$ cat src/rtl/game_pkg.sv
// Shared game constants and encodings used by the obstacle scheduler and the
// pixel renderer.
package game_pkg;

  typedef enum logic [1:0] {
    GM_INIT  = 2'b00,
    GM_RUN   = 2'b01,
    GM_PAUSE = 2'b10,
    GM_OVER  = 2'b11
  } gamemode_t;

  localparam int SCREEN_W    = 640;
  localparam int SCREEN_H_PX = 480;

  localparam int NUM_SLOTS  = 10;
  localparam int SLOT_IDX_W = 4;
  localparam int X_W        = 10;
  localparam int Y_W        = 9;
  localparam int X_STRIDE   = 20;
  localparam int Y_STRIDE   = 18;

  typedef enum logic [1:0] {
    ST_IDLE,
    ST_SCROLL,
    ST_SPAWN
  } sched_state_t;

endpackage

$ cat src/rtl/lfsr16.sv
// 16-bit left-shifting Fibonacci LFSR (taps 15,13,12,10) that steps only when
// asked, so the sequence is tied to spawn attempts rather than to time.
module lfsr16
  import game_pkg::*;
#(
  parameter logic [15:0] SEED = 16'hACE1
) (
  input  logic        clk,
  input  logic        rst_n,
  input  logic        advance,
  output logic [15:0] state
);

  always_ff @(posedge clk) begin
    if (!rst_n) begin
      state <= SEED;
    end else if (advance) begin
      state <= {state[14:0], state[15] ^ state[13] ^ state[12] ^ state[10]};
    end
  end

endmodule

$ cat src/rtl/obstacle_scheduler.sv
// Owns the obstacle slots: per accepted frame tick it scrolls every active slot
// left, frees those that left the screen, then periodically spawns a new one.
module obstacle_scheduler
  import game_pkg::*;
#(
  parameter int          SPEED     = 4,
  parameter int          SPAWN_GAP = 60,
  parameter int          OBS_W     = 40,
  parameter int          SPAWN_X   = 640,
  parameter int          SCREEN_H  = 480,
  parameter int          MIN_H     = 80,
  parameter logic [15:0] LFSR_SEED = 16'hACE1
) (
  input  logic                          clk,
  input  logic                          rst_n,
  input  logic                          frame_tick,
  input  logic [1:0]                    gamemode,
  output logic [NUM_SLOTS*X_STRIDE-1:0] obstacle_x,
  output logic [NUM_SLOTS*Y_STRIDE-1:0] obstacle_y,
  output logic [NUM_SLOTS-1:0]          active,
  output logic                          busy,
  output logic                          spawn_drop
);

  localparam int GAP_W = (SPAWN_GAP > 1) ? $clog2(SPAWN_GAP) : 1;

  localparam logic [X_W-1:0]        SPEED_X   = X_W'(SPEED);
  localparam logic [X_W-1:0]        SPAWN_L   = X_W'(SPAWN_X);
  localparam logic [X_W-1:0]        SPAWN_R   = X_W'(SPAWN_X + OBS_W);
  localparam logic [Y_W-1:0]        BOTTOM_Y  = Y_W'(SCREEN_H);
  localparam logic [Y_W-1:0]        MIN_H_Y   = Y_W'(MIN_H);
  localparam logic [GAP_W-1:0]      GAP_LAST  = GAP_W'(SPAWN_GAP - 1);
  localparam logic [SLOT_IDX_W-1:0] LAST_SLOT = SLOT_IDX_W'(NUM_SLOTS - 1);

  sched_state_t            state, state_next;
  logic [SLOT_IDX_W-1:0]   idx, idx_next;
  logic [GAP_W-1:0]        gap_cnt;

  logic [X_W-1:0]          left_q  [NUM_SLOTS];
  logic [X_W-1:0]          right_q [NUM_SLOTS];
  logic [Y_W-1:0]          top_q   [NUM_SLOTS];
  logic [Y_W-1:0]          bot_q   [NUM_SLOTS];

  logic                    clear;
  logic                    spawn_try;
  logic                    full;
  logic [SLOT_IDX_W-1:0]   free_idx;
  logic [15:0]             lfsr;
  logic [Y_W-1:0]          spawn_h, spawn_top, spawn_bot;
  logic                    unused_lfsr_bits;

  // Left edge clamps at the screen edge while the right edge keeps scrolling.
  function automatic logic [X_W-1:0] sat_sub(input logic [X_W-1:0] a);
    return (a >= SPEED_X) ? a - SPEED_X : '0;
  endfunction

  assign clear            = (gamemode == GM_INIT);
  assign unused_lfsr_bits = ^lfsr[15:7];

  lfsr16 #(
    .SEED(LFSR_SEED)
  ) u_lfsr (
    .clk    (clk),
    .rst_n  (rst_n),
    .advance(spawn_try),
    .state  (lfsr)
  );

  always_comb begin
    state_next = state;
    idx_next   = idx;
    spawn_try  = 1'b0;
    unique case (state)
      ST_IDLE: begin
        if (frame_tick && gamemode == GM_RUN) begin
          state_next = ST_SCROLL;
          idx_next   = '0;
        end
      end
      ST_SCROLL: begin
        if (idx == LAST_SLOT) state_next = ST_SPAWN;
        else                  idx_next   = idx + SLOT_IDX_W'(1);
      end
      ST_SPAWN: begin
        state_next = ST_IDLE;
        spawn_try  = (gap_cnt == GAP_LAST);
      end
      default: state_next = ST_IDLE;
    endcase
    // Mode 00 overrides whatever the walk was doing.
    if (clear) begin
      state_next = ST_IDLE;
      idx_next   = '0;
      spawn_try  = 1'b0;
    end
  end

  // Lowest-index free slot; slots freed during this frame's scroll count.
  always_comb begin
    free_idx = '0;
    full     = 1'b1;
    for (int i = NUM_SLOTS - 1; i >= 0; i--) begin
      if (!active[i]) begin
        free_idx = SLOT_IDX_W'(i);
        full     = 1'b0;
      end
    end
  end

  always_comb begin
    spawn_h   = MIN_H_Y + {{(Y_W-6){1'b0}}, lfsr[5:0]};
    spawn_top = lfsr[6] ? BOTTOM_Y - spawn_h : '0;
    spawn_bot = lfsr[6] ? BOTTOM_Y : spawn_h;
  end

  always_ff @(posedge clk) begin
    if (!rst_n) begin
      state <= ST_IDLE;
      idx   <= '0;
      busy  <= 1'b0;
    end else begin
      state <= state_next;
      idx   <= idx_next;
      busy  <= (state_next != ST_IDLE);
    end
  end

  always_ff @(posedge clk) begin
    if (!rst_n || clear) begin
      for (int i = 0; i < NUM_SLOTS; i++) begin
        left_q[i]  <= '0;
        right_q[i] <= '0;
        top_q[i]   <= '0;
        bot_q[i]   <= '0;
      end
      active     <= '0;
      gap_cnt    <= '0;
      spawn_drop <= 1'b0;
    end else begin
      spawn_drop <= spawn_try && full;
      if (state == ST_SCROLL && active[idx]) begin
        if (right_q[idx] <= SPEED_X) begin
          left_q[idx]  <= '0;
          right_q[idx] <= '0;
          top_q[idx]   <= '0;
          bot_q[idx]   <= '0;
          active[idx]  <= 1'b0;
        end else begin
          right_q[idx] <= right_q[idx] - SPEED_X;
          left_q[idx]  <= sat_sub(left_q[idx]);
        end
      end
      if (state == ST_SPAWN) begin
        gap_cnt <= (gap_cnt == GAP_LAST) ? '0 : gap_cnt + GAP_W'(1);
      end
      if (spawn_try && !full) begin
        left_q[free_idx]  <= SPAWN_L;
        right_q[free_idx] <= SPAWN_R;
        top_q[free_idx]   <= spawn_top;
        bot_q[free_idx]   <= spawn_bot;
        active[free_idx]  <= 1'b1;
      end
    end
  end

  always_comb begin
    obstacle_x = '0;
    obstacle_y = '0;
    for (int i = 0; i < NUM_SLOTS; i++) begin
      obstacle_x[i*X_STRIDE +: X_W]       = left_q[i];
      obstacle_x[i*X_STRIDE + X_W +: X_W] = right_q[i];
      obstacle_y[i*Y_STRIDE +: Y_W]       = top_q[i];
      obstacle_y[i*Y_STRIDE + Y_W +: Y_W] = bot_q[i];
    end
  end

endmodule

$ cat config.mk
export PLATFORM = ihp-sg13g2
export DESIGN_NAME = obstacle_scheduler
export DESIGN_NICKNAME = d
export VERILOG_FILES = /design/src/rtl/game_pkg.sv /design/src/rtl/lfsr16.sv /design/src/rtl/obstacle_scheduler.sv
export SDC_FILE = /design/constraint.sdc
export NUM_CORES = 1
export LEC_CHECK = 0
export BUFFER_PORTS_ARGS = -buffer_cell sg13g2_buf_2
export CORE_ASPECT_RATIO = 0.7
export CORE_MARGIN = 35
export CORE_UTILIZATION = 30
export DETAILED_ROUTE_END_ITERATION = 12
export PLACE_DENSITY = 0.56
export SLEW_MARGIN = 25
export SYNTH_ARGS = -nofsm -noshare
export SYNTH_HDL_FRONTEND = slang
export SYNTH_SLANG_ARGS = --single-unit
$ cat constraint.sdc
create_clock -name clk -period 2.65 [get_ports clk]
set_input_delay 0.3975 -clock clk [delete_from_list [all_inputs] [get_ports clk]]
set_output_delay 0.3975 -clock clk [all_outputs]
set_load 0.05 [all_outputs]
Word level (Yosys, flattened, before mapping)

Memories as Yosys holds them, arrays and structs flattened. A register that Yosys moved wholly into a read port is not among the register bits.
Cells that the tools add are included.

Bits in registers: 40
RAM bits: 380
Bits of input ports: 5
Output and inout port bits: 392
Logic and storage cells: 148
Memories kept: 4

Memories:

| memory  | words | width | read ports | clocked after Yosys merged registers in | wr ports | RTL line                 | RTL |
|---|---|---|---|---|---|---|---|
| left_q  | 10    | 10    | 11         | 1                                       | 10       | obstacle_scheduler.sv:39 | `logic [X_W-1:0] left_q [NUM_SLOTS];` |
| right_q | 10    | 10    | 11         | 1                                       | 10       | obstacle_scheduler.sv:40 | `logic [X_W-1:0] right_q [NUM_SLOTS];` |
| bot_q   | 10    | 9     | 10         | 0                                       | 10       | obstacle_scheduler.sv:42 | `logic [Y_W-1:0] bot_q [NUM_SLOTS];` |
| top_q   | 10    | 9     | 10         | 0                                       | 10       | obstacle_scheduler.sv:41 | `logic [Y_W-1:0] top_q [NUM_SLOTS];` |

$add $sub $neg: 6
Magnitude comparators: 6
Eq/ne operators: 7
Mux-type cells: 86
Bitwise logic cells: 9
Reductions and logical operators: 23

Operators by type and width:

| kind                                                                                  | number |
|---|---|
| 10-bit two-way mux                                                                    | 11 |
| 4-bit two-way mux                                                                     | 24 |
| 9-bit two-way mux                                                                     | 6 |
| 10-bit OR reduction                                                                   | 4 |
| 1-bit two-way mux                                                                     | 36 |
| 9-bit OR reduction                                                                    | 4 |
| 10-bit by 3-bit subtractor with 10-bit output (second input constant)                 | 2 |
| 10-bit AND                                                                            | 1 |
| 10-bit by 3-bit greater-or-equal comparator with 1-bit output (second input constant) | 1 |
| 10-bit by 3-bit <= comparator with 1-bit output (second input constant)               | 1 |
| 4-bit by 5-bit < comparator with 1-bit output (second input constant)                 | 2 |
| 10-bit NOT                                                                            | 1 |
| 10-bit bitwise OR                                                                     | 1 |
| 9-bit by 8-bit subtractor with 9-bit output (first input constant)                    | 1 |
| 7-bit by 6-bit adder with 8-bit output (first input constant)                         | 1 |
| 1-bit demux with 4-bit select                                                         | 2 |
| 4-bit by 1-bit greater-or-equal comparator with 1-bit output (second input constant)  | 2 |
| 4-bit one-hot mux with 2 select lines                                                 | 1 |
| 6-bit by 1-bit adder with 6-bit output (second input constant)                        | 1 |
| 6-bit == test (second input constant)                                                 | 1 |
| 1-bit logical AND                                                                     | 6 |
| 2-bit two-way mux                                                                     | 3 |
| 6-bit two-way mux                                                                     | 1 |
| 4-bit by 1-bit adder with 4-bit output (second input constant)                        | 1 |
| other kinds (15)                                                                      | 23 |

Longest topological paths before layout

Gate-level depths: netlist (run 1).

Depth after elaboration: 17
Mapped depth: 16
Mapped depth without buffers: 8

Cells and area by module

From an unflattened synthesis (run 1), not the netlist that was laid out.

Cells, all modules: 1915
Area total of the unflattened synthesis: 39148.4 µm²

Modules (own cells, without submodules):

| module             | times used | cells an instance | area each (µm²) | sequential area each (µm²) |
|---|---|---|---|---|
| obstacle_scheduler | 1          | 1851              | 37762.3         | 19497.5 |
| lfsr16             | 1          | 64                | 1386.2          | 783.8 |

Least setup slack after synthesis (run 1)

Ideal clock, no wire load.

Path kind: reg-to-reg
Start point: reg active[0]
End point: mem top_q[1][1]
Library setup time: 0.122 ns
Data arrival time: 1.920 ns
Required time: 2.528 ns
Path slack: 0.607 ns
Stages on the path, launching flop included: 17
Path buffers: 8
Clock period less this slack: 2.043 ns
Path through: dfrbpq_1 > buf_4 > nand4_1 > buf_2 > or3_1 > buf_4 > and4_1 > buf_2 > nand2_1 > and2_1 > buf_2 > nand3_1 > buf_2 > o21ai_1 > buf_8 > buf_16 > mux2_1

RTL lines:

| item                             | RTL line                  | RTL |
|---|---|---|
| start: declaration               | obstacle_scheduler.sv:20  | `output logic [NUM_SLOTS-1:0] active,` |
| start signal: assignment         | obstacle_scheduler.sv:136 | `active <= '0;` |
| start signal: indexed assignment | obstacle_scheduler.sv:147 | `active[idx] <= 1'b0;` |
| start signal: indexed assignment | obstacle_scheduler.sv:161 | `active[free_idx] <= 1'b1;` |
| end: declaration                 | obstacle_scheduler.sv:41  |  |

==> summary by stage, run 1 <==
Clock network
The clock net sink count is 414. The number of buffers between clock root and the deepest sink is 3. The hold-fix buffer count after cts is 0. The worst-skew pair later-pin latency is 0.30 ns.

The maximum level of the CTS H-tree is 3. The clock root buffer master is sg13g2_buf_16. The clock tree from TritonCTS is built. The clock slew seen by the registers of the worst setup and hold paths is 0.03 ns. TritonCTS created 61 clock buffers.

Hold path
The path class of the tightest hold or removal check is register to register. In this run the most critical hold path is launched from top_q[9][6]$_DFFE_PP_.

Cells and area
The share of the core filled with cells is 38.0%. The library cells used most frequently in the layout, excluding fill and tap cells, are 439 x sg13g2_buf_2, 414 x sg13g2_dfrbpq_1, 414 x sg13g2_tiehi. Summing all flip-flop and latch instances after layout gives 20300 um2. Cells with a size suffix above 1 make up 18.2% of the layout. Leaving out fill and tap cells, the most frequent cell in the layout is sg13g2_buf_2. The repair_antennas step left the layout with diodes totalling 0.

The number of nets in the finished design is 2935. The multi-input combinational cells in the finished layout cover a total of 14600 um2. The layout has 7750 filler cells. The layout overhead on the synthesized area is 24.1%.

Die
The floorplan die height is 367 um. During tapcell insertion the tool placed 0 well taps. The floorplan row count is 77. The starting density of the core is 30.6%. The number of placed I/O pins is 397. The die area is 182000 um2.

The die is 494 um wide. After floorplanning, the core was sized to cover 124000 um2.

Routing
In this run the remaining antenna-violating nets after routing total 0. Dividing the detail-routed wire length by the instance count gives 39.3 um. Dividing the detail-routed via count by the number of cells gives 5.84. After detailed routing, the number of remaining DRC violations is 0.

The total detailed-routing wirelength is 115000 um. The detailed router placed 17.1k vias in this run. The number of iterations in the first detailed-routing pass is 5. The number of violations reported at the end of detailed-routing iteration 0 is 915.

Global route
Across every metal layer, demand over resource in global routing totals 7.94%. The global-route congestion overflow total is 0. The number of global-route vias before repair is 17.8k. The first-pass GRT wire length is 159000 um.

The largest net degree at the start of global routing is 9. The number of antenna violations at the first check in global routing is 0.

Place
The final estimated routing congestion in global placement is 0.577. Detailed placement finished with a half-perimeter wire length of 95600 um. At the placement stage, the worst setup path has a slack of -0.00800 ns. The count of input and output buffers is 396.

Timing
The number of hold violations in the final report is 0. The number of max-fanout violations in the final report is 0. Setup slack closes at 0.188 ns. In this run the tightest slew margin relative to its limit is 83.7%. The tightest hold margin is 0.282 ns. The slew at the pin closest to its max-slew limit is 0.409 ns.

The post-layout minimum cycle time is 2.46 ns. In the finished design, the share of the clock period the worst path needs comes to 92.9%. The max-slew violation total from the final report is 0. Setup repair after global routing left no endpoint under its margin. The fmax is 0.406 GHz. Setup violations remaining at the end of the flow were counted as 0. For the final database, setup skew stands at 0.00965 ns.

Synthesis
The total of flip-flops plus latches after synthesis is 414. The post-synthesis average cell area is 18.7 um2. The cell count after synthesis came out at 2018. The count of different cell masters after synthesis is 39.

The yosys synthesis warning count is 5. Summing every instance area after synthesis gives 37800 um2. Summing the sequential cell areas from Yosys gives 53.6% of the chip area.

Worst setup path
The type of element launching the critical path is a register. The data required time at the worst endpoint is 2.81 ns. The worst setup path is captured at a register. The type of the worst setup path is register to register. For the worst setup path, the data arrival time is 2.63 ns. The maximum fanout along the worst path is 8.

Job
Max-cap violations in this run came to 0.

Status
The run finished with clean final reports.

Power and ir drop
The power per unit of standard cell area is 303 nW/um2. The reported leakage power is 5040 nW. The largest vdd supply drop is 4930 uV.
-- timing repair --
| item | in CTS | in global routing |
|---|---|---|
| gates resized for setup | 0 | 7 |
| setup endpoints to repair | 6 | 118 |
| pin swaps | 1 | 4 |
| setup buffers | 3 | 5 |
-- per-stage QoR --
stage / total power, mW / TNS [ns] / area, um2 / instances
2_1_floorplan: 8.70 / 0 / 40800 / 2431
3_3_place_gp: 8.75 / 0 / 43900 / 2859
3_5_place_dp: 8.75 / -0.00800 / 43900 / 2859
4_1_cts: 14.3 / 0 / 46900 / 2928
5_1_grt: 14.5 / 0 / 47000 / 2933
6_report: 14.2 / 0 / 47000 / 2933
-- power by group --
group / internal (mW) / switching [mW]
Combinational: 0.0563 / 0.183
Clock: 3.57 / 1.96
Sequential: 8.45 / 0.00115
Total: 12.1 / 2.15
-- worst max-delay path, cell delays in order, from the launching register on --
cell and delay, ns:
sg13g2_dfrbpq_1 0.20, sg13g2_buf_2 0.17, sg13g2_buf_2 0.15, sg13g2_buf_2 0.16, sg13g2_buf_2 0.15, sg13g2_mux2_1 0.18
sg13g2_nand3_1 0.05, sg13g2_and4_1 0.20, sg13g2_nor2b_2 0.17, sg13g2_and4_1 0.20, sg13g2_a221oi_1 0.08, sg13g2_buf_2 0.14
sg13g2_buf_1 0.09, sg13g2_a21oi_1 0.14, sg13g2_buf_2 0.15, sg13g2_o21ai_1 0.08
-- logic make-up after synthesis --
family                 count (synthesis)  synth area share [%]
other                                  1                0.0192
flip-flops                           414                  53.6
AND/OR/NAND/NOR                      751                  17.8
buffers and inverters                275                  7.67
AO/OA/AOI/OAI                        334                  8.23
XOR/XNOR                              18                 0.691
multiplexers                         225                  12.0
-- synth_stat cells (all sizes together) --
cell / number / share of area (%)
dfrbpq: 414 / 54
o21ai: 277 / 6.6
nand3: 262 / 6.3
buf: 248 / 7.3
mux2: 203 / 9.7
and2: 177 / 4.2
nand2: 128 / 2.5
nor2: 56 / 1.1
a21oi: 34 / 0.83
nand2b: 30 / 0.72
inv: 27 / 0.40
mux4: 22 / 2.2
nor3: 21 / 0.62
nand4: 19 / 0.55
and4: 17 / 0.65
nor2b: 15 / 0.37
xnor2: 14 / 0.54
or2: 10 / 0.24
a22oi: 9 / 0.26
a21o: 8 / 0.27
a221oi: 6 / 0.23
nor4: 5 / 0.20
or4: 4 / 0.15
xor2: 4 / 0.15
and3: 3 / 0.10
nand3b: 2 / 0.067
or3: 2 / 0.067
tiehi: 1 / 0.019
-- routing by layer --
metal / track usage, % / routed length, um / vias to the layer above
Metal1: - / - / 8731
Metal2: 17.4 / 55600 / 8078
Metal3: 14.5 / 57500 / 317
Metal4: 0.0596 / 2030 / 4
Metal5: 0.0223 / 100 / -
-- registers in the layout, indices dropped and copies added, names as in the netlist, 4 cells and up, named ones only --
signal / flops
bot_q: 80
left_q: 100
idx: 4
active: 10
top_q: 90
u_lfsr.state: 16
right_q: 100
gap_cnt: 6
-- cell type report --
type | instances | area share [%]
clock inverter | 1 | 0.0155
clock buffer | 65 | 6.28
inverter | 27 | 0.325
sequential | 414 | 43.2
timing repair buffer | 684 | 12.6
tie | 414 | 6.40
multi-input combinational | 1328 | 31.2
-- path summary, 6_finish.rpt --
check | endpoint | slack [ns] | cells after the start
min reg2reg | top_q[9][6]$_DFFE_PP_ | 0.28 | 2
max | left_q[3][7]$_SDFFCE_PN0P_ | 0.19 | 15
max reg2reg | left_q[3][7]$_SDFFCE_PN0P_ | 0.19 | 15
min | top_q[9][6]$_DFFE_PP_ | 0.28 | 2
(Power assumes the default switching activity.)
==> inputs of run 2 (changes only) <==
--- a/config.mk
+++ b/config.mk
@@ -5,13 +5,14 @@
 export SDC_FILE = /design/constraint.sdc
 export NUM_CORES = 1
 export LEC_CHECK = 0
-export BUFFER_PORTS_ARGS = -buffer_cell sg13g2_buf_2
 export CORE_ASPECT_RATIO = 0.7
 export CORE_MARGIN = 35
-export CORE_UTILIZATION = 30
+export CORE_UTILIZATION = 35
 export DETAILED_ROUTE_END_ITERATION = 12
-export PLACE_DENSITY = 0.56
+export DONT_BUFFER_PORTS = 1
+export PLACE_DENSITY = 0.58
 export SLEW_MARGIN = 25
 export SYNTH_ARGS = -nofsm -noshare
 export SYNTH_HDL_FRONTEND = slang
+export SYNTH_HIERARCHICAL = 1
 export SYNTH_SLANG_ARGS = --single-unit
==> run 2 against run 1 <==
Compared with the run above: sequential power about the same; clock skew increased by 0.00052 ns; worst setup slack got worse by 0.0029 ns; critical path type unchanged; largest cell class unchanged; highest routed layer unchanged.
==> summary by stage, run 2 <==
Die
The starting density of the core is 35.5% (+4.9 points). The floorplan die height is 350 um (-4.7%). The die area is 164000 um2 (-9.5%). The floorplan row count is 73 (-5.2%). The horizontal extent of the die is 470 um (-5.0%).

The number of well-tap cells placed was 0 (unchanged). The area of the core was 110000 um2 (-11%). The number of placed I/O pins is 397 (unchanged).

Worst setup path
The data required time at the worst endpoint is 2.82 ns (about the same). The maximum fanout along the worst path came to 8 (unchanged). The critical path data arrival time is 2.64 ns (about the same). The capturing element type of the critical path is a register.

STA classifies the critical path startpoint as a register. The worst setup path is of the register to register kind.

Power and ir drop
The largest vdd supply drop is 4640 uV (-5.8%). The reported leakage power is 4310 nW (-15%). The power per unit of standard cell area was 312 nW/um2 (+3.1%).

Routing
The DRC violations left came to 0 (unchanged). The via total after detailed routing came to 14.9k (-13%). The post-detailed-route wirelength per cell came to 41.9 um (+6.7%). The via density per instance was 5.94 (+1.8%).

The number of violations reported at the end of detailed-routing iteration 0 is 749 (-18%). The number of iterations in the first detailed-routing pass is 5 (unchanged). The remaining antenna violation count after routing is 0 (unchanged).

The total detailed-routing wirelength is 105000 um (-8.9%).

Synthesis
The post-synthesis average cell area was 20.4 um2 (+9.1%). In the post-synthesis netlist, the biggest area contributors are sg13g2_dfrbpq_1 52%, sg13g2_mux2_1 20%, sg13g2_and2_1 8.5%, sg13g2_buf_1 2.0%, sg13g2_mux4_1 1.8%. Summed over all instances, the cell type with the most area after synthesis is sg13g2_dfrbpq_1. The most used standard cell by instance count after synthesis is sg13g2_mux2_1. The share of synthesized area spent on multiplexers is 22.2% (+10 points). The area share of and/or/nand/nor cells after synthesis is 15.7% (-2.1 points). The post-synthesis compound-gate area fraction is 2.68% (-5.6 points).

The total of flip-flops plus latches after synthesis is 414 (unchanged). The count of different cell masters after synthesis came to 38 (-2.6%). By count the netlist is led by 437 x sg13g2_mux2_1, 414 x sg13g2_dfrbpq_1, 368 x sg13g2_and2_1.

The number of cells produced by synthesis was 1915 (-5.1%). The sequential-to-total area share from yosys stat is 51.8% (-1.8 points). Among all flip-flop cells after synthesis, the most frequent one is sg13g2_dfrbpq_1. The dominant combinational cell family by area after synthesis is multiplexers. The post-synthesis cell area is 39100 um2 (+3.5%). The top cell type's share of synthesized area is 51.8% (-1.8 points).

The share of the synthesized netlist area taken by xor and xnor gates is 0.630% (-0.060 points). The yosys synthesis warning count is 8 (+3).

Clock network
The tree is rooted in a sg13g2_buf_16. The number of buffers added by the clock tree synthesis step is 61 (unchanged). The worst-skew pair later-pin latency is 0.30 ns (about the same).

The clock slew seen by the registers of the worst setup and hold paths came to 0.03 ns (about the same). The clock tree from TritonCTS is built. The clock net sink count is 414 (unchanged).

The hold-fix buffer count after cts is 0 (unchanged). The maximum level of the CTS H-tree is 3 (unchanged). The number of buffers between clock root and the deepest sink is 3 (unchanged).

Timing
Setup repair after global routing left no endpoint under its margin. The post-layout minimum cycle time came to 2.46 ns (+0.00290 ns). The share of the cycle needed by the critical path after routing came to 93.0% (+0.11 points). The number of max-fanout violations in the final report is 0 (unchanged). The max-slew violation total from the final report came to 0 (unchanged). The final setup violation count was 0 (unchanged). The slew at the pin closest to its max-slew limit is 0.574 ns (+0.166 ns). The setup total negative slack came to 0 ns (unchanged). The fmax is 0.406 GHz (-0.12%). The worst slew margin relative to its limit came to 77.1% (-6.6 points). The setup clock skew after layout is 0.0102 ns (+0.000520 ns).

The post-route worst setup slack came to 0.185 ns (-0.00290 ns). The number of hold violations in the final report came to 0 (unchanged).

Cells and area
The library cells used most frequently in the layout, excluding fill and tap cells, are 437 x sg13g2_mux2_1, 414 x sg13g2_dfrbpq_1, 414 x sg13g2_tiehi. Compared with the post-synthesis result, the final layout area differs by 16.0%. The most common cell after layout, fill and taps aside is sg13g2_mux2_1. The largest registers in the layout are left_q: 100 flops, right_q: 100 flops, top_q: 90 flops. The final antenna diode count is 0 (unchanged). The post-layout instance count excluding filler cells is 2504 (-15%). The number of nets in the finished design is 2506 (-15%). The share of the core filled with cells is 41.2% (+3.2 points). The ratio of cells with drive above 1 in the final layout is 6.79% (-11 points).

Global route
The number of antenna violations at the first check in global routing was 3 (+3). The first-pass GRT wire length is 144000 um (-9.3%). The largest net degree at the start of global routing is 20 (+11). The global-route congestion overflow total came to 0 (unchanged).

The global-route total usage across every layer was 7.99% (+0.045 points). The number of global-route vias before repair was 15.5k (-13%).

Place
The count of input and output buffers was 0 (-100%). The final estimated routing congestion in global placement is 0.544 (-5.6%). The half-perimeter wire length after detailed placement was 86100 um (-10%). The worst slack at placement is -0.0294 ns (-0.0214 ns). The placed instance count is 2423 (-15%).

Status
The run finished with clean final reports.

Hold path
The worst hold path belongs to the class input port to register.

Job
The number of max-capacitance violations reported is 0 (unchanged).
## run 2: layer usage
metal	track usage [%]	wire length, um	vias up
Metal1	-	-	7562
Metal4	0.0983	2050	8
Metal5	0	59	-
Metal2	18.9	54800	7047
Metal3	13.4	48100	265
## run 2: repair_timing
| item | in CTS | in global routing |
|---|---|---|
| setup endpoints to repair | 32 | 189 |
| setup buffers | 0 | 15 |
| endpoints found under the hold margin | 0 | 0 |
| pin swaps | 0 | 8 |
| gates cloned | 0 | 0 |
| resized for setup | 2 | 16 |
## run 2: path summary, 6_finish.rpt
check                                             start  cells past startpoint                           end  slack (ns)
worst max-delay path                           register                     14        left_q[9][7]$_DFFE_PP_        0.19
worst min-delay path                              rst_n                      1  u_lfsr/state[0]$_SDFFE_PN1P_        0.20
worst max register to register                 register                     14        left_q[9][7]$_DFFE_PP_        0.19
worst min register to register  gap_cnt[4]$_SDFFE_PP0P_                      2       gap_cnt[4]$_SDFFE_PP0P_        0.31
## run 2: stage by stage
step / power [mW] / hold slack, ns / area, um2
2_1_floorplan: 8.70 / 0.286 / 42100
3_3_place_gp: 8.74 / 0.304 / 42300
3_5_place_dp: 8.74 / 0.308 / 42300
4_1_cts: 14.2 / 0.174 / 45200
5_1_grt: 14.5 / 0.177 / 45400
6_report: 14.2 / 0.195 / 45400
## run 2: critical path: stages, from the launching register on
cell and delay (ns):
sg13g2_dfrbpq_1 0.26, sg13g2_buf_8 0.13, sg13g2_buf_4 0.13, sg13g2_buf_1 0.23, sg13g2_mux2_1 0.21, sg13g2_nand3_1 0.05
sg13g2_nand4_1 0.23, sg13g2_nor4_1 0.21, sg13g2_buf_1 0.14, sg13g2_nand3_1 0.09, sg13g2_nand3_1 0.08, sg13g2_buf_4 0.13
sg13g2_o21ai_1 0.11, sg13g2_buf_1 0.18, sg13g2_mux2_1 0.14
## run 2: cells by family after synthesis
| group | count (synthesis) |
|---|---|
| AO/OA/AOI/OAI | 103 |
| XOR/XNOR | 17 |
| buffers and inverters | 245 |
| flip-flops | 414 |
| multiplexers | 459 |
| other | 2 |
| AND/OR/NAND/NOR | 675 |
## run 2: final cells by class
type	instances	area (um2)
Timing Repair Buffer	344	2910
Clock inverter	1	7.26
Tie cell	414	3000
Clock buffer	65	2950
Fill cell	6617	64800
Sequential cell	414	20300
Inverter	12	65.3
Multi-Input combinational cell	1254	16200
## run 2: power breakdown
part	internal (mW)	total (mW)	switching, mW
Sequential	8.45	8.45	0.00265
Clock	3.56	5.49	1.92
Combinational	0.0630	0.230	0.167
==> inputs of run 3 (changes only) <==
--- a/config.mk
+++ b/config.mk
@@ -5,12 +5,12 @@
 export SDC_FILE = /design/constraint.sdc
 export NUM_CORES = 1
 export LEC_CHECK = 0
+export BUFFER_PORTS_ARGS = -buffer_cell sg13g2_buf_2
 export CORE_ASPECT_RATIO = 0.7
 export CORE_MARGIN = 35
 export CORE_UTILIZATION = 35
 export DETAILED_ROUTE_END_ITERATION = 12
-export DONT_BUFFER_PORTS = 1
-export PLACE_DENSITY = 0.58
+export PLACE_DENSITY = 0.62
 export SLEW_MARGIN = 25
 export SYNTH_ARGS = -nofsm -noshare
 export SYNTH_HDL_FRONTEND = slang
==> run 3 against run 2 <==
Compared with the run above: non-clock buffer count is 299 higher; die area stayed put; combinational power is 3% higher; routed wire length is 1.5% higher; power is 0.23% lower; critical endpoint is now bot_q[9][3]$_DFFE_PP_; largest cell class unchanged; largest power group unchanged.
==> summary by stage, run 3 (synthesized netlist as in run 2, its figures left out) <==
Clock network
The number of buffers added by the clock tree synthesis step is 61 (unchanged). The hold-fix buffer count after cts is 0 (unchanged). The clock root buffer master is sg13g2_buf_16. The clock slew seen by the registers of the worst setup and hold paths is 0.02 ns (about the same). The number of buffers between clock root and the deepest sink is 3 (unchanged). The worst-skew pair later-pin latency came to 0.29 ns (about the same). TritonCTS built the clock tree. The maximum level of the CTS H-tree is 3 (unchanged).

The clock net sink count was 414 (unchanged).

Routing
The via total after detailed routing is 15.8k (+6.5%). The DRC violations left came to 0 (unchanged). The post-detailed-route wirelength per cell was 38.0 um (-9.3%). The number of iterations in the first detailed-routing pass came to 4 (-1). The remaining antenna violation count after routing is 0 (unchanged).

The total detailed-routing wirelength came to 107000 um (+1.5%). The via density per instance is 5.65 (-4.9%). The number of violations reported at the end of detailed-routing iteration 0 is 842 (+12%).

Cells and area
The number of nets in the finished design is 2805 (+12%). The ratio of cells with drive above 1 in the final layout was 19.7% (+13 points). The top cell types in the final layout, fill and taps aside, are 440 x sg13g2_buf_2, 437 x sg13g2_mux2_1, 414 x sg13g2_dfrbpq_1, 414 x sg13g2_tiehi, 368 x sg13g2_and2_1.

The final antenna diode count is 0 (unchanged). The number of filler cells placed in the layout came to 6484 (-2.0%). The layout overhead on the synthesized area is 23.1%.

The most common cell after layout, fill and taps aside is sg13g2_buf_2. The largest registers in the layout are left_q: 100 flops, right_q: 100 flops, top_q: 90 flops. The share of the core filled with cells came to 43.7% (+2.5 points).

Die
The number of well-tap cells placed is 0 (unchanged). The horizontal extent of the die came to 470 um (unchanged). The number of placed I/O pins was 397 (unchanged). The floorplan die height is 350 um (unchanged). The floorplan row count is 73 (unchanged). The area of the core came to 110000 um2 (unchanged). The starting density of the core is 35.5% (unchanged). The die area came to 164000 um2 (unchanged).

Job
The number of max-capacitance violations reported is 0 (unchanged).

Worst setup path
The maximum fanout along the worst path is 8 (unchanged). The worst setup path is captured at a register. The critical path data arrival time was 2.70 ns (+0.06 ns).

STA classifies the critical path startpoint as a register. The data required time at the worst endpoint came to 2.82 ns (about the same). The type of the worst setup path is register to register.

Power and ir drop
The total power is 14.1 mW (-0.23%). The power per unit of standard cell area came to 294 nW/um2 (-6.0%). The reported leakage power is 4180 nW (-2.9%). The largest vdd supply drop is 4210 uV (-9.3%).

Global route
The busiest metal layer after global routing is Metal2. The first-pass GRT wire length is 148000 um (+2.7%). The global-route congestion overflow total was 0 (unchanged). The number of global-route vias before repair is 16.7k (+7.5%). The largest net degree at the start of global routing came to 9 (-55%).

The global-route total usage across every layer is 8.09% (+0.10 points). The number of antenna violations at the first check in global routing is 0 (-3). The global routing Metal2 resource utilization was 19.5% (+0.59 points).

The Metal3 usage was 13.3% (-0.11 points). The Metal4 routing resource usage after global routing is 0.119% (+0.020 points).

Timing
The slew at the pin closest to its max-slew limit was 0.629 ns (+0.0548 ns). The number of hold violations in the final report was 0 (unchanged). The fmax came to 0.394 GHz (-2.9%). The max-slew violation total from the final report is 0 (unchanged). The share of the cycle needed by the critical path after routing came to 95.8% (+2.8 points). The setup total negative slack is 0 ns (unchanged). The number of max-fanout violations in the final report is 0 (unchanged).

The setup clock skew after layout is 0.00813 ns (-0.00204 ns). The worst slew margin relative to its limit is 74.9% (-2.2 points). The final setup violation count is 0 (unchanged). The post-layout minimum cycle time was 2.54 ns (+0.0735 ns).

Place
The half-perimeter wire length after detailed placement is 86800 um (+0.80%). The final estimated routing congestion in global placement was 0.568 (+4.4%). The count of input and output buffers is 396 (+396).

Status
The flow ran to the end, and the final reports show no timing, DRC or antenna violations.

Hold path
The worst hold path begins at gap_cnt[4]$_SDFFE_PP0P_. The path class of the tightest hold or removal check is register to register.
==> run 3: worst max-delay path: stages, from the launching register on <==
cell and delay (ns):
sg13g2_dfrbpq_1 0.23, sg13g2_buf_4 0.16, sg13g2_buf_4 0.15, sg13g2_mux2_1 0.19, sg13g2_nand3b_1 0.06, sg13g2_nand4_1 0.19
sg13g2_nor4_2 0.23, sg13g2_and3_2 0.26, sg13g2_buf_4 0.15, sg13g2_a21oi_1 0.09, sg13g2_nor4_2 0.24, sg13g2_buf_8 0.16
sg13g2_buf_4 0.15, sg13g2_mux2_1 0.18
==> run 3: report_power, final <==
part	switching, mW	internal, mW
clock	1.88	3.56
combinational	0.172	0.0650
sequential	0.00154	8.45
==> run 3: repair_timing <==
action | 4_1_cts | 5_1_grt
setup buffers | 1 | 16
resized for setup | 4 | 14
pin swaps | 2 | 12
endpoints found under the setup margin | 52 | 232
==> run 3: worst paths after layout <==
kind / to / slack [ns] / cells past startpoint
worst min-delay path: gap_cnt[4]$_SDFFE_PP0P_ / 0.31 / 2
worst max-delay path: bot_q[9][3]$_DFFE_PP_ / 0.11 / 13
worst min register to register: gap_cnt[4]$_SDFFE_PP0P_ / 0.31 / 2
worst max register to register: bot_q[9][3]$_DFFE_PP_ / 0.11 / 13
==> run 3: routing by layer <==
metal | vias to the layer above | wire, um
Metal1 | 8168 | -
Metal2 | 7435 | 57100
Metal3 | 243 | 47900
Metal4 | 0 | 1590
Metal5 | - | 0
==> run 3: layout make-up <==
type,instances,area (um2),area share (%)
flip-flops and latches,414,20300,42.1
multi-input cells,1254,16200,33.6
repair buffers,643,5700,11.8
tie cells,414,3000,6.24
clock buffers,65,2950,6.12
inverters,12,65.3,0.136
clock inverters,1,7.26,0.0151
==> run 3: metrics by stage <==
stage / setup WS [ns] / cell area (um2) / hold slack [ns] / std cells
4_1_cts: 0.00434 / 48000 / 0.278 / 2787
5_1_grt: -0.0143 / 48200 / 0.287 / 2803
3_5_place_dp: -0.0575 / 45000 / 0.308 / 2720
2_1_floorplan: 0.705 / 42100 / 0.286 / 2327
6_report: 0.112 / 48200 / 0.314 / 2803
3_3_place_gp: -0.0378 / 45000 / 0.300 / 2720
